File: src/rtl/param_readback_tx.sv
// ---------------------------------------------------------------------------
// param_readback_tx
// Reports the active pulse-sequencer parameter set back to the LabView host
// as a 19-byte frame of 8N1 UART characters on txd. A send strobe copies all
// field inputs into a shadow register, and the frame is built from that copy.
//
// Frame: SYNC, {6'b0,bl,pu}, per[3], p1wid[2], del[2], p2wid[2], nut_w,
//        nut_d[2], cp, p_bl, p_bl_off[2], checksum (8-bit sum of bytes 1..17)
//        Multi-byte fields go out MSB byte first; bits go out LSB first.
//
// Ports
//   clk_i          system clock
//   reset_n_i      asynchronous active-low reset
//   send_i         one-cycle frame request (queued one deep while busy)
//   pu_i .. p_bl_off_i  parameter fields to report
//   txd_o          UART serial out, idle high
//   busy_o         high while a frame is in flight or pending
//   frame_done_o   one-cycle pulse the cycle after the last stop bit
// ---------------------------------------------------------------------------
module param_readback_tx #(
    parameter int          CLKS_PER_BIT = 104,
    parameter logic [7:0]  SYNC_BYTE    = 8'hA5
) (
    input  logic        clk_i,
    input  logic        reset_n_i,
    input  logic        send_i,
    input  logic        pu_i,
    input  logic        bl_i,
    input  logic [23:0] per_i,
    input  logic [15:0] p1wid_i,
    input  logic [15:0] del_i,
    input  logic [15:0] p2wid_i,
    input  logic [7:0]  nut_w_i,
    input  logic [15:0] nut_d_i,
    input  logic [7:0]  cp_i,
    input  logic [7:0]  p_bl_i,
    input  logic [15:0] p_bl_off_i,
    output logic        txd_o,
    output logic        busy_o,
    output logic        frame_done_o
);

    // state   | meaning
    // S_IDLE  | line idle high, waiting for send
    // S_START | driving the start bit of the current byte
    // S_DATA  | shifting out data bits, LSB first
    // S_STOP  | driving the stop bit; chooses next byte / frame end
    typedef enum logic [1:0] {
        S_IDLE  = 2'd0,
        S_START = 2'd1,
        S_DATA  = 2'd2,
        S_STOP  = 2'd3
    } state_t;

    localparam int                CNT_W     = $clog2(CLKS_PER_BIT);
    localparam logic [CNT_W-1:0]  CNT_LOAD  = CNT_W'(CLKS_PER_BIT - 1);
    localparam logic [4:0]        LAST_BYTE = 5'd18;
    localparam int                FIELD_W   = 136;  // bytes 1..17

    state_t               state_q, state_d;
    logic [CNT_W-1:0]     cnt_q, cnt_d;
    logic [2:0]           bit_q, bit_d;
    logic [4:0]           byte_q, byte_d;
    logic [7:0]           shift_q, shift_d;
    logic [7:0]           csum_q, csum_d;
    logic                 pending_q, pending_d;
    logic [FIELD_W-1:0]   shadow_q;
    logic                 txd_q, txd_d;
    logic                 busy_q;
    logic                 frame_done_q;

    logic                 tc;
    logic                 start_frame;
    logic                 frame_end;
    logic [4:0]           nxt_idx;
    logic [7:0]           nxt_byte;
    logic [FIELD_W-1:0]   field_bus;

    // Byte 1 sits in the top of the bus so byte k is a fixed slice.
    assign field_bus = {6'b0, bl_i, pu_i, per_i, p1wid_i, del_i, p2wid_i,
                        nut_w_i, nut_d_i, cp_i, p_bl_i, p_bl_off_i};

    function automatic logic [7:0] field_byte(input logic [FIELD_W-1:0] bus,
                                              input logic [4:0]         idx);
        logic [7:0] r;
        r = 8'h00;
        for (int k = 0; k < 17; k++) begin
            if (idx == 5'(k + 1)) r = bus[(16 - k) * 8 +: 8];
        end
        return r;
    endfunction

    assign tc = (cnt_q == '0);

    always_comb begin
        state_d     = state_q;
        cnt_d       = cnt_q;
        bit_d       = bit_q;
        byte_d      = byte_q;
        shift_d     = shift_q;
        csum_d      = csum_q;
        pending_d   = pending_q;
        start_frame = 1'b0;
        frame_end   = 1'b0;
        txd_d       = 1'b1;
        nxt_idx     = byte_q + 5'd1;
        nxt_byte    = (nxt_idx == LAST_BYTE) ? csum_q : field_byte(shadow_q, nxt_idx);

        if (!tc) cnt_d = cnt_q - CNT_W'(1);

        case (state_q)
            S_IDLE: begin
                if (send_i) start_frame = 1'b1;
            end
            S_START: begin
                if (tc) begin
                    state_d = S_DATA;
                    cnt_d   = CNT_LOAD;
                    bit_d   = 3'd0;
                end
            end
            S_DATA: begin
                if (tc) begin
                    cnt_d = CNT_LOAD;
                    if (bit_q == 3'd7) begin
                        state_d = S_STOP;
                    end else begin
                        bit_d   = bit_q + 3'd1;
                        shift_d = {1'b0, shift_q[7:1]};
                    end
                end
            end
            S_STOP: begin
                if (tc) begin
                    if (byte_q == LAST_BYTE) begin
                        frame_end = 1'b1;
                        // A send landing on this cycle counts as pending.
                        if (pending_q || send_i) start_frame = 1'b1;
                        else                     state_d     = S_IDLE;
                    end else begin
                        state_d = S_START;
                        cnt_d   = CNT_LOAD;
                        byte_d  = nxt_idx;
                        shift_d = nxt_byte;
                        // Checksum tracks bytes 1..17 as they are loaded, so it
                        // is complete by the time byte 18 is selected.
                        if (nxt_idx != LAST_BYTE) csum_d = csum_q + nxt_byte;
                    end
                end
            end
            default: state_d = S_IDLE;
        endcase

        if (start_frame) begin
            state_d   = S_START;
            cnt_d     = CNT_LOAD;
            bit_d     = 3'd0;
            byte_d    = 5'd0;
            shift_d   = SYNC_BYTE;
            csum_d    = 8'h00;
            pending_d = 1'b0;
        end else if (send_i && state_q != S_IDLE) begin
            pending_d = 1'b1;
        end

        // txd is registered, so it is derived from the upcoming state.
        case (state_d)
            S_START: txd_d = 1'b0;
            S_DATA:  txd_d = shift_d[0];
            default: txd_d = 1'b1;
        endcase
    end

    always_ff @(posedge clk_i or negedge reset_n_i) begin
        if (!reset_n_i) begin
            state_q      <= S_IDLE;
            cnt_q        <= '0;
            bit_q        <= 3'd0;
            byte_q       <= 5'd0;
            shift_q      <= 8'h00;
            csum_q       <= 8'h00;
            pending_q    <= 1'b0;
            shadow_q     <= '0;
            txd_q        <= 1'b1;
            busy_q       <= 1'b0;
            frame_done_q <= 1'b0;
        end else begin
            state_q      <= state_d;
            cnt_q        <= cnt_d;
            bit_q        <= bit_d;
            byte_q       <= byte_d;
            shift_q      <= shift_d;
            csum_q       <= csum_d;
            pending_q    <= pending_d;
            txd_q        <= txd_d;
            busy_q       <= (state_d != S_IDLE);
            frame_done_q <= frame_end;
            if (start_frame) shadow_q <= field_bus;
        end
    end

    assign txd_o        = txd_q;
    assign busy_o       = busy_q;
    assign frame_done_o = frame_done_q;

endmodule
File: config.mk
export PLATFORM = ihp-sg13g2
export DESIGN_NAME = param_readback_tx
export DESIGN_NICKNAME = d
export VERILOG_FILES = /design/src/rtl/param_readback_tx.sv
export SDC_FILE = /design/constraint.sdc
export NUM_CORES = 1
export LEC_CHECK = 0
export ABC_CLOCK_PERIOD_IN_PS = 2000
export BUFFER_PORTS_ARGS = -buffer_cell sg13g2_buf_2
export CORE_MARGIN = 24
export CORE_UTILIZATION = 41
export CTS_CLUSTER_SIZE = 8
export DETAILED_ROUTE_END_ITERATION = 16
export PLACE_DENSITY_LB_ADDON = 0.1
export SLEW_MARGIN = 20
export SYNTH_ARGS = -nofsm -noshare
export SYNTH_HDL_FRONTEND = slang
export SYNTH_SLANG_ARGS = --single-unit
File: constraint.sdc
create_clock -name clk_i -period 2 [get_ports clk_i]
set_input_delay 0.2 -clock clk_i [delete_from_list [all_inputs] [get_ports clk_i]]
set_output_delay 0.2 -clock clk_i [all_outputs]
set_load 0.01 [all_outputs]
==> results of run 1 <==
==> cells in the mapped netlist (all sizes together) <==
master / count
nor3: 19
xor2: 5
a21o: 9
and2: 8
a221oi: 2
or3: 2
inv: 19
nand3b: 7
nand4: 25
nor4: 4
or4: 4
buf: 53
nor2: 42
nand3: 22
or2: 6
nor2b: 15
nand2: 25
dfrbpq: 167
and3: 4
and4: 4
a21oi: 17
nand2b: 13
xnor2: 10
mux2: 138
o21ai: 47
a22oi: 62
==> stage by stage <==
step                power, µW  area (µm²)  setup slack [ps]  hold WS, ps  std cells
floorplan                9229       15030            -172.2        277.5        729
global placement        10280       17460            -271.8        289.3       1027
detailed placement      10340       17460            -328.7        293.9       1027
CTS                     13930       19480            -308.8       0.2036       1116
global route            14560       19850            -541.2       0.1039       1140
finish                  13960       19850            -393.3        23.59       1140
==> cell families after synthesis <==
kind of cell,count (synthesis),share of synthesized area
xor+xnor,15,0.01451
simple gates,200,0.1284
mux,138,0.1668
flops,167,0.5451
compound gates,137,0.09378
buf+inv,72,0.05138
==> registers in the layout, summed over array words and instances, names as in the netlist <==
register	count
shadow_q	130
csum_q	8
pending_q	1
state_q	2
shift_q	8
busy_o	1
cnt_q	7
byte_q	5
frame_done_o	1
bit_q	3
txd_o	1
==> layout by cell type (no fill, tap or decap), types with 22 or more instances in the layout <==
cell type | netlist | routed
nand4_1 | 25 | 25
mux2_1 | 138 | 138
buf_8 | 4 | 45
dlygate4sd3_1 | 0 | 35
inv_1 | 18 | 24
o21ai_1 | 47 | 47
dfrbpq_1 | 167 | 162
nor2_1 | 35 | 33
buf_1 | 15 | 187
nand3_1 | 22 | 22
a22oi_1 | 62 | 62
buf_2 | 17 | 155
==> repair_timing <==
| item | in CTS | in global routing |
|---|---|---|
| pin swaps | 28 | 23 |
| setup buffers | 14 | 10 |
| endpoints found under the hold margin | 20 | 15 |
| resized for setup | 14 | 14 |
| setup endpoints to repair | 4 | 55 |
| hold buffers | 20 | 15 |
==> routing by layer <==
metal	vias to the layer above	GRT usage	share of wire
Metal1	3607	-	-
Metal2	3267	0.1924	0.52
Metal3	131	0.1329	0.46
Metal4	0	0	0.027
Metal5	-	0	0
==> worst reg2reg max path: stages, from the launching register on <==
cell and delay, ps:
dfrbpq_2 190, buf_1 70, and2_2 90, buf_8 90, nand4_1 70, nand4_1 180, buf_1 120, nor4_2 170
nand3_1 140, a21oi_2 100, a221oi_1 80, buf_1 100, o21ai_1 100, nand4_1 140, buf_4 110, o21ai_1 80
a22oi_1 90, xnor2_1 120, a21o_1 120, a21o_1 100
==> power groups by stage <==
stage | registers, µW | logic [µW] | clock network [µW]
after detailed placement | 7300 | 3040 | 0
after global routing | 7380 | 3510 | 3680
after floorplan | 6990 | 2240 | 0
final | 7260 | 3210 | 3490
after global placement | 7290 | 2990 | 0
after CTS | 7270 | 3140 | 3520
==> final cells by class <==
class                           count  area, µm²  area share
Timing Repair Buffer              408       3894      0.1961
Multi-Input combinational cell    490       6118      0.3082
Clock buffer                       49       1504     0.07577
Inverter                           19      107.1    0.005393
Clock inverter                      7      38.10    0.001919
Sequential cell                   167       8190      0.4126
==> worst max-delay path by stage <==
stage | start | endpoint | slack, ps | cells after the start
floorplan | byte_q[4] | csum_q[7] | -170 | 16
finish | byte_q[0] | csum_q[7] | -390 | 19
global placement | byte_q[0] | csum_q[7] | -270 | 15
detailed placement | byte_q[4] | csum_q[7] | -330 | 17
CTS | byte_q[0] | csum_q[7] | -310 | 17
global route | byte_q[2] | csum_q[5] | -540 | 22
==> impl_metrics.yaml, run 1 <==
worst_setup_path:
  crit_path_start_kind: "flip-flop"
  path_max_fanout: 8
  r2r_slack_ps: -390
  reg2reg_to: "csum_q[7]"
  critPathSlowestCell: "dfrbpq_2"
  cp.required_ps: 2250
  rr_startpoint: "byte_q[0]"
  path_buf_inv: 5
  crit_type: "flip-flop to flip-flop"
  reg2regPathDepth: 19
  cp_cell_sequence: "buf_1 > and2_2 > buf_8 > nand4_1 > nand4_1 > buf_1 > nor4_2 > nand3_1 > a21oi_2 > a221oi_1 > buf_1 > o21ai_1 > nand4_1 > buf_4 > o21ai_1 > a22oi_1 > xnor2_1 > a21o_1 > a21o_1"
  max_stage_delay_ps: 190
  critPathTopFamily: "simple AND/OR/NAND/NOR gates"
  cp-end-kind: "flip-flop"
  critical_path_arrival_ps: 2650
die:
  taps: 0
  die_area_um2: 57280
  std_cell_rows: 49
  design.core.area_um2: 35380
  dieHeight_um: 239.3
  io_pins: 136
  start_util: 0.4242
  die_w_um: 239.3
detailed_routing:
  avgViaCountPerCell: 6.145
  drt-initial-drc-count: 348
  ant_nets: 0
  drt-metal2-wl_um: 18210
  metal4_length_um: 954
  dr_wl_metal3_um: 16190
  vias: 7005
  detail_route.first_pass.iterations: 4
  drc: 0
  wire_per_inst_um: 31.01
  wl_um: 35350
flow_run:
  cap_violations: 0
placed_design:
  hpwl_um: 27960
  io_buffers: 135
  gp_congestion: 0.5749
worst_hold_path:
  hp-start: "p2wid_i[15]"
  holdPathStages: 2
  min_path_type: "input pin to flip-flop"
  min_to: "shadow_q[71]"
yosys:
  syn_inst: 729
  synth_seq_cells: 167
  synthesis.nets: 862
  synthDominantCellAreaShare: 0.5451
  yosys_warnings: 1
  synth_area_leader_cell: "dfrbpq_1"
  synth_seq_area_share: 0.5451
  synth_area_per_cell_um2: 20.59
  yosysUniqueCellTypes: 39
  synthTopCellsByArea: "dfrbpq_1 55%, mux2_1 17%, a22oi_1 4.5%"
  syn_area_um2: 15010
clock_network:
  cts_tree: "built"
  cts.sink_count: 167
  cts_buffer_depth: 3
  clk_pin_slew_ps: 30
  clkLatencyLatePin_ps: 370
  h-tree-depth: 5
  cts_root_buffer: "buf_8"
  cts_buffers: 49
sta:
  fmax_mhz: 417.8
  rsz0062_at_grt: "yes"
  finalHoldViolCount: 0
  min_period_ps: 2393
  finalCritPeriodShare: 1.197
  setup_violations: 5
  worst_slack_ps: -393.3
  drv_fanout: 1
  tightestPinTransition_ps: 345.5
  finalSetupTns_ps: -1304
  finClkSkew_ps: 6.653
  relSlewSlack: 0.8622
  maxSlewViolCount: 0
power_and_ir_drop:
  vdd_drop_max_mv: 13.54
  p_leak_uw: 1.134
  pwr-share-seq: 0.520
  power_frac_comb: 0.230
  p_int_uw: 10870
  p_sw_uw: 3081
  switching_share: 0.2208
  power_density_nw_per_um2: 703.0
  clkPwrFrac: 0.250
cells_and_area:
  antennaDiodeCount: 0
  n_fill_cell: 1860
  final_util: 0.5610
  area_growth_pct: 32.25
  drive_above_1_share: 0.2439
  nNetsFinal: 1268
global_routing:
  grt_max_degree: 17
  grt_usage: 0.07986
  first_global_vias: 7624
  antenna_found_initial: 0
  grt_pass1_wl_um: 53140
  grt-ovfl-total: 0
run_status:
  status: "finished with violations"
  violations: "max-fanout violations, negative setup slack"
(Power assumes the default switching activity.)
==> run 2: changes to the inputs <==
- ABC_CLOCK_PERIOD_IN_PS: 2000 -> 2930
- CORE_MARGIN: 24 -> 17
- CORE_UTILIZATION: 41 -> 55
- clock period: 2 -> 2.93 ns (I/O delays scaled with it)
==> run 2 against run 1 <==
Net effect: the run ends with max-fanout violations unresolved; maximum frequency fell by 12%; cell area fell by 11%; largest power group unchanged; global-route usage rose by 2.7 points; die area fell by 31%; register-to-register slack improved by 600 ps; hold slack improved by 91 ps; largest cell class unchanged; first-iteration DRC count rose by 28%; setup slack improved by 600 ps; combinational power fell by 44%; final cell count fell by 17%.
==> impl_metrics.yaml, run 2 (synthesis results as in run 1) <==
sta:
  finalSetupTns_ps: 0
  maxSlewViolCount: 0
  worst_slack_ps: 201.8
  fmax_mhz: 366.5
  relSlewSlack: 0.7969
  finalHoldViolCount: 0
  drv_fanout: 1
  rsz0062_at_grt: "no"
  finClkSkew_ps: 6.433
  finalCritPeriodShare: 0.9311
  setup_violations: 0
  tightestPinTransition_ps: 509.3
  min_period_ps: 2728
clock_network:
  clk_pin_slew_ps: 30
  clkLatencyLatePin_ps: 370
  cts-resized-gates: 0
  cts.sink_count: 167
  cts_tree: "built"
  h-tree-depth: 5
  cts_buffers: 49
  cts_buffer_depth: 3
  cts_root_buffer: "buf_8"
detailed_routing:
  metal4_length_um: 1188
  drc: 0
  drt-metal2-wl_um: 15830
  ant_nets: 0
  detail_route.first_pass.iterations: 4
  vias: 6437
  wl_um: 31410
  dr_wl_metal3_um: 14340
  wire_per_inst_um: 33.28
  avgViaCountPerCell: 6.819
  drt-initial-drc-count: 447
cells_and_area:
  antennaDiodeCount: 0
  regMostFlops: "shadow_q"
  area_growth_pct: 17.84
  drive_above_1_share: 0.2278
  design_area_um2: 17690
  reg_top3: "shadow_q x130, csum_q x8, shift_q x8"
  final_util: 0.6610
  multiInputGateArea_um2: 6058
  final_cell_mix: "167 x dfrbpq_1, 141 x buf_2, 138 x mux2_1"
  layout_commonest_cell: "dfrbpq_1"
  seq_area_um2: 8181
  n_fill_cell: 1257
  nNetsFinal: 1072
  largest_reg_flops: 130
power_and_ir_drop:
  p_total_uw: 9145
  power_density_nw_per_um2: 517.0
  vdd_drop_max_mv: 6.905
  p_leak_uw: 0.7017
placed_design:
  io_buffers: 135
  gp_congestion: 0.5750
  hpwl_um: 25200
  dp_slack_ps: 229.9
  placed_cell_area_um2: 16130
global_routing:
  grt_pass1_wl_um: 48150
  first_global_vias: 6807
  grt_max_degree: 17
  grt-ovfl-total: 0
  antenna_found_initial: 0
  grt_usage: 0.1064
worst_setup_path:
  crit_type: "flip-flop to flip-flop"
  crit_path_start_kind: "flip-flop"
  path_max_fanout: 8
  cp_common_cell: "o21ai_1"
  critical_path_arrival_ps: 2980
  critPathSlowestCell: "a221oi_1"
  cp.required_ps: 3180
  max_stage_delay_ps: 320
  cp-end-kind: "flip-flop"
  cp_cell_sequence: "buf_1 > nand3b_1 > nor2_2 > a22oi_1 > o21ai_1 > or4_2 > nand4_1 > a221oi_1 > o21ai_1 > nand4_1 > o21ai_1 > a22oi_1 > xnor2_1 > a21o_1 > a21o_1"
run_status:
  violations: "max-fanout violations"
  status: "finished with violations"
die:
  std_cell_rows: 43
  start_util: 0.5609
  io_pins: 136
  taps: 0
  die_area_um2: 39680
  die_w_um: 199.2
  dieHeight_um: 199.2
  design.core.area_um2: 26760
worst_hold_path:
  min_path_type: "input pin to flip-flop"
flow_run:
  cap_violations: 0
[run 2: changes by cell type in the layout (fill, tap and decap cells not counted), sizes merged]
| cell | change |
|---|---|
| buf | -161 |
| dlygate4sd3 | -35 |
[run 2: layout make-up]
class	count	share of cell area
Inverter	19	0.005949
Sequential cell	167	0.4625
Timing Repair Buffer	212	0.1019
Multi-Input combinational cell	490	0.3425
Clock buffer	49	0.08503
Clock inverter	7	0.002154
[run 2: metrics by stage]
stage | std cells | hold slack [ps]
after floorplan | 729 | 277.5
after global placement | 886 | 293.2
after detailed placement | 886 | 298.4
after CTS | 942 | 91.51
after global routing | 944 | 82.68
final | 944 | 115.0
[run 2: where the power goes]
| part | internal (µW) | switching (µW) |
|---|---|---|
| Clock | 1620 | 731 |
| Combinational | 1000 | 785 |
| Sequential | 4510 | 490 |
| Total | 7140 | 2010 |
[run 2: what timing repair did]
item / 4_1_cts / 5_1_grt
hold buffers: 0 / 0
setup buffers: 0 / 2
endpoints found under the hold margin: 0 / 0
setup endpoints to repair: 0 / 2
[run 2: critical path: cells and delay by family (launching register included)]
| kind | cells | cell delay [ps] |
|---|---|---|
| AOI/OAI and AO/OA | 8 | 1090 |
| xor gates and xnor gates | 1 | 120 |
| buffers and inverters | 1 | 190 |
| DFF | 1 | 230 |
| and+or+nand+nor | 5 | 990 |
[run 2: final timing paths]
kind	slack, ps	startpoint	endpoint	depth (start not counted)
hold / removal	110	nut_d_i[10]	shadow_q[42]	2
min in group asynchronous	170	reset_n_i	shadow_q[21]	1
setup / recovery	200	byte_q[2]	csum_q[7]	15
hold reg to reg	300	shift_q[3]	shift_q[3]	2
setup reg to reg	200	byte_q[2]	csum_q[7]	15
max in group asynchronous	1990	reset_n_i	shadow_q[9]	4
[run 2: per-layer routing]
layer | share of wire | vias up | GRT usage
Metal5 | 0.0019 | - | 0
Metal3 | 0.46 | 214 | 0.1776
Metal4 | 0.038 | 7 | 0.0007814
Metal1 | - | 3214 | -
Metal2 | 0.50 | 3002 | 0.2552
==> run 3: changes to the inputs <==
- ABC_AREA: default -> 1
- CORE_UTILIZATION: 55 -> 61
- CTS_CLUSTER_SIZE: 8 -> 5
==> run 3 against run 2 <==
Net effect: the run still ends with max-fanout violations unresolved; cell area down 1.0%; hold slack worse by 16 ps; area after synthesis fell by 3.0%; wire length increased by 0.88%; utilization grew 9.1 points; critical endpoint unchanged; maximum frequency is 5.5% higher; synthesized cell count grew 11%; die area shrank 10%; clock power about the same; setup slack improved by 140 ps.
==> impl_metrics.yaml, run 3 <==
worst_setup_path:
  cp_common_cell: "nand2_2"
  crit_type: "flip-flop to flip-flop"
  path_max_fanout: 7
  reg2regPathDepth: 21
  reg2reg_to: "csum_q[7]"
  max_stage_delay_ps: 250
  critical_path_arrival_ps: 2830
  cp-end-kind: "flip-flop"
  cp_cell_sequence: "nand2_2 > nor2b_2 > nand3_1 > nand3_1 > nor2_2 > nand2_1 > nand4_1 > nor2_1 > nand3_1 > a21oi_2 > nand2_2 > nand2_2 > nand2_2 > nand2_2 > nand2_2 > nand2_2 > nand3_1 > nand2_1 > nand2_1 > nand3_1 > nand2_2"
  endpoint: "csum_q[7]"
  cp.required_ps: 3180
  crit_path_start_kind: "flip-flop"
  r2r_slack_ps: 340
  rr_startpoint: "byte_q[0]"
  crit_start: "byte_q[0]"
  critPathSlowestCell: "dfrbpq_1"
global_routing:
  grt_pass1_wl_um: 48510
  grt_usage: 0.1202
  grt_max_degree: 17
  antenna_found_initial: 0
  grt-ovfl-total: 0
  first_global_vias: 6775
yosys:
  yosys_warnings: 1
  synthFlopType: "dfrbpq_1"
  syn_inst: 810
  synthTopCellsByArea: "dfrbpq_1 56%, mux2_1 12%, nand2_1 4.7%"
  syn_area_um2: 14560
  synth.top_cells.by_count: "167 x dfrbpq_1, 97 x mux2_1, 94 x nand2_1, 85 x nor2_1, 74 x inv_1"
  synthesis.nets: 943
  yosysUniqueCellTypes: 32
  synth_area_per_cell_um2: 17.98
  yosysMostFrequentCell: "dfrbpq_1"
  synth_area_leader_cell: "dfrbpq_1"
  synth_seq_area_share: 0.5618
  synth_seq_cells: 167
  synthDominantCellAreaShare: 0.5618
sta:
  finalSetupTns_ps: 0
  relSlewSlack: 0.8052
  maxSlewViolCount: 0
  setup_violations: 0
  finalCritPeriodShare: 0.8829
  min_period_ps: 2587
  fmax_mhz: 386.5
  finalHoldViolCount: 0
  rsz0062_at_grt: "no"
  drv_fanout: 1
  holdWs_ps: 98.62
  finClkSkew_ps: 19.02
  worst_slack_ps: 343.0
  tightestPinTransition_ps: 488.4
cells_and_area:
  layout_commonest_cell: "dfrbpq_1"
  antennaDiodeCount: 0
  area_growth_pct: 20.25
  regMostFlops: "shadow_q"
  reg_top3: "shadow_q x130, csum_q x8, shift_q x8"
  drive_above_1_share: 0.2357
  final_cell_mix: "167 x dfrbpq_1, 137 x buf_2, 97 x mux2_1"
  largest_reg_flops: 130
  nNetsFinal: 1159
clock_network:
  postCtsSetupRepairBufs: 0
  h-tree-depth: 5
  clk_pin_slew_ps: 30
  cts_tree: "built"
  cts.sink_count: 167
  cts_buffers: 49
  cts_buffer_depth: 3
  cts_root_buffer: "buf_8"
  cts-resized-gates: 0
  ctsHoldBuffers: 0
  clkLatencyLatePin_ps: 380
detailed_routing:
  drc: 0
  ant_nets: 0
  metal4_length_um: 1557
  drt-initial-drc-count: 346
  wl_um: 31690
  detail_route.first_pass.iterations: 4
  drt-metal2-wl_um: 16440
  avgViaCountPerCell: 6.365
  vias: 6562
  dr_wl_metal3_um: 13650
  wire_per_inst_um: 30.73
power_and_ir_drop:
  p_int_uw: 4632
  power_frac_comb: 0.018
  p_sw_uw: 794.2
  switching_share: 0.1464
  pwr-share-seq: 0.545
  power_density_nw_per_um2: 309.9
  p_leak_uw: 0.4968
  vdd_drop_max_mv: 10.94
  clkPwrFrac: 0.437
die:
  design.core.area_um2: 23300
  die_area_um2: 35540
  start_util: 0.6251
  taps: 0
  die_w_um: 188.5
  io_pins: 136
  std_cell_rows: 40
  dieHeight_um: 188.5
run_status:
  status: "finished with violations"
  violations: "max-fanout violations"
worst_hold_path:
  min_path_type: "input pin to flip-flop"
placed_design:
  hpwl_um: 24640
  dp_slack_ps: 473.6
  gp_congestion: 0.5588
  io_buffers: 135
flow_run:
  cap_violations: 0
-- run 3: per-layer routing --
layer / up-vias / share of wire / global-route usage
Metal5: - / 0.0013 / 0
Metal4: 4 / 0.049 / 0.009773
Metal3: 213 / 0.43 / 0.1858
Metal2: 3042 / 0.52 / 0.2995
Metal1: 3303 / - / -
-- run 3: layout make-up --
cell class                      count  area (µm²)
Fill cell                         982        5786
Multi-Input combinational cell    532        5663
Timing Repair Buffer              195        1671
Inverter                           81       453.6
Clock buffer                       49        1504
Sequential cell                   167        8181
Clock inverter                      7       38.10
-- run 3: power by group through the flow --
stage	logic (µW)	clock network, µW	registers (µW)
final	98.3	2370	2960
after global routing	106	2490	2960
after CTS	98.3	2380	2960
after detailed placement	97.6	0	2980
after global placement	95.3	0	2980
after floorplan	0.307	0	2980
-- run 3: logic make-up (layout without fill, tap and decap cells) --
logic type                after synthesis  after routing  synth area share
AOI/OAI and AO/OA                     119            119           0.08067
xor gates and xnor gates                4              4          0.003987
buffers and inverters                 111            332           0.04934
DFF                                   167            167            0.5618
muxes                                  97             97            0.1209
and+or+nand+nor                       312            312            0.1833
-- run 3: worst min path at each step --
stage | startpoint | endpoint | slack, ps | cells after the start
floorplan | shadow_q[2] | shadow_q[2] | 270 | 2
global placement | shadow_q[27] | shadow_q[27] | 280 | 2
detailed placement | shadow_q[85] | shadow_q[85] | 290 | 2
CTS | p_bl_off_i[13] | shadow_q[13] | 80 | 3
global route | p_bl_off_i[13] | shadow_q[13] | 50 | 3
finish | del_i[9] | shadow_q[81] | 100 | 3
-- run 3: worst max-delay path, delay by kind of cell (launching register included) --
| family | cells | cell delay, ps |
|---|---|---|
| AOI/OAI and AO/OA | 1 | 110 |
| DFF | 1 | 250 |
| and+or+nand+nor | 20 | 2080 |
-- run 3: per-stage QoR --
| stage | utilization | power, µW | area [µm²] | instances |
|---|---|---|---|---|
| 2_1_floorplan | - | 2983 | 14560 | 810 |
| 3_3_place_gp | 0.6854 | 3076 | 15970 | 975 |
| 3_5_place_dp | 0.6854 | 3078 | 15970 | 975 |
| 4_1_cts | 0.7516 | 5436 | 17510 | 1031 |
| 5_1_grt | 0.7516 | 5548 | 17510 | 1031 |
| 6_report | 0.7516 | 5426 | 17510 | 1031 |
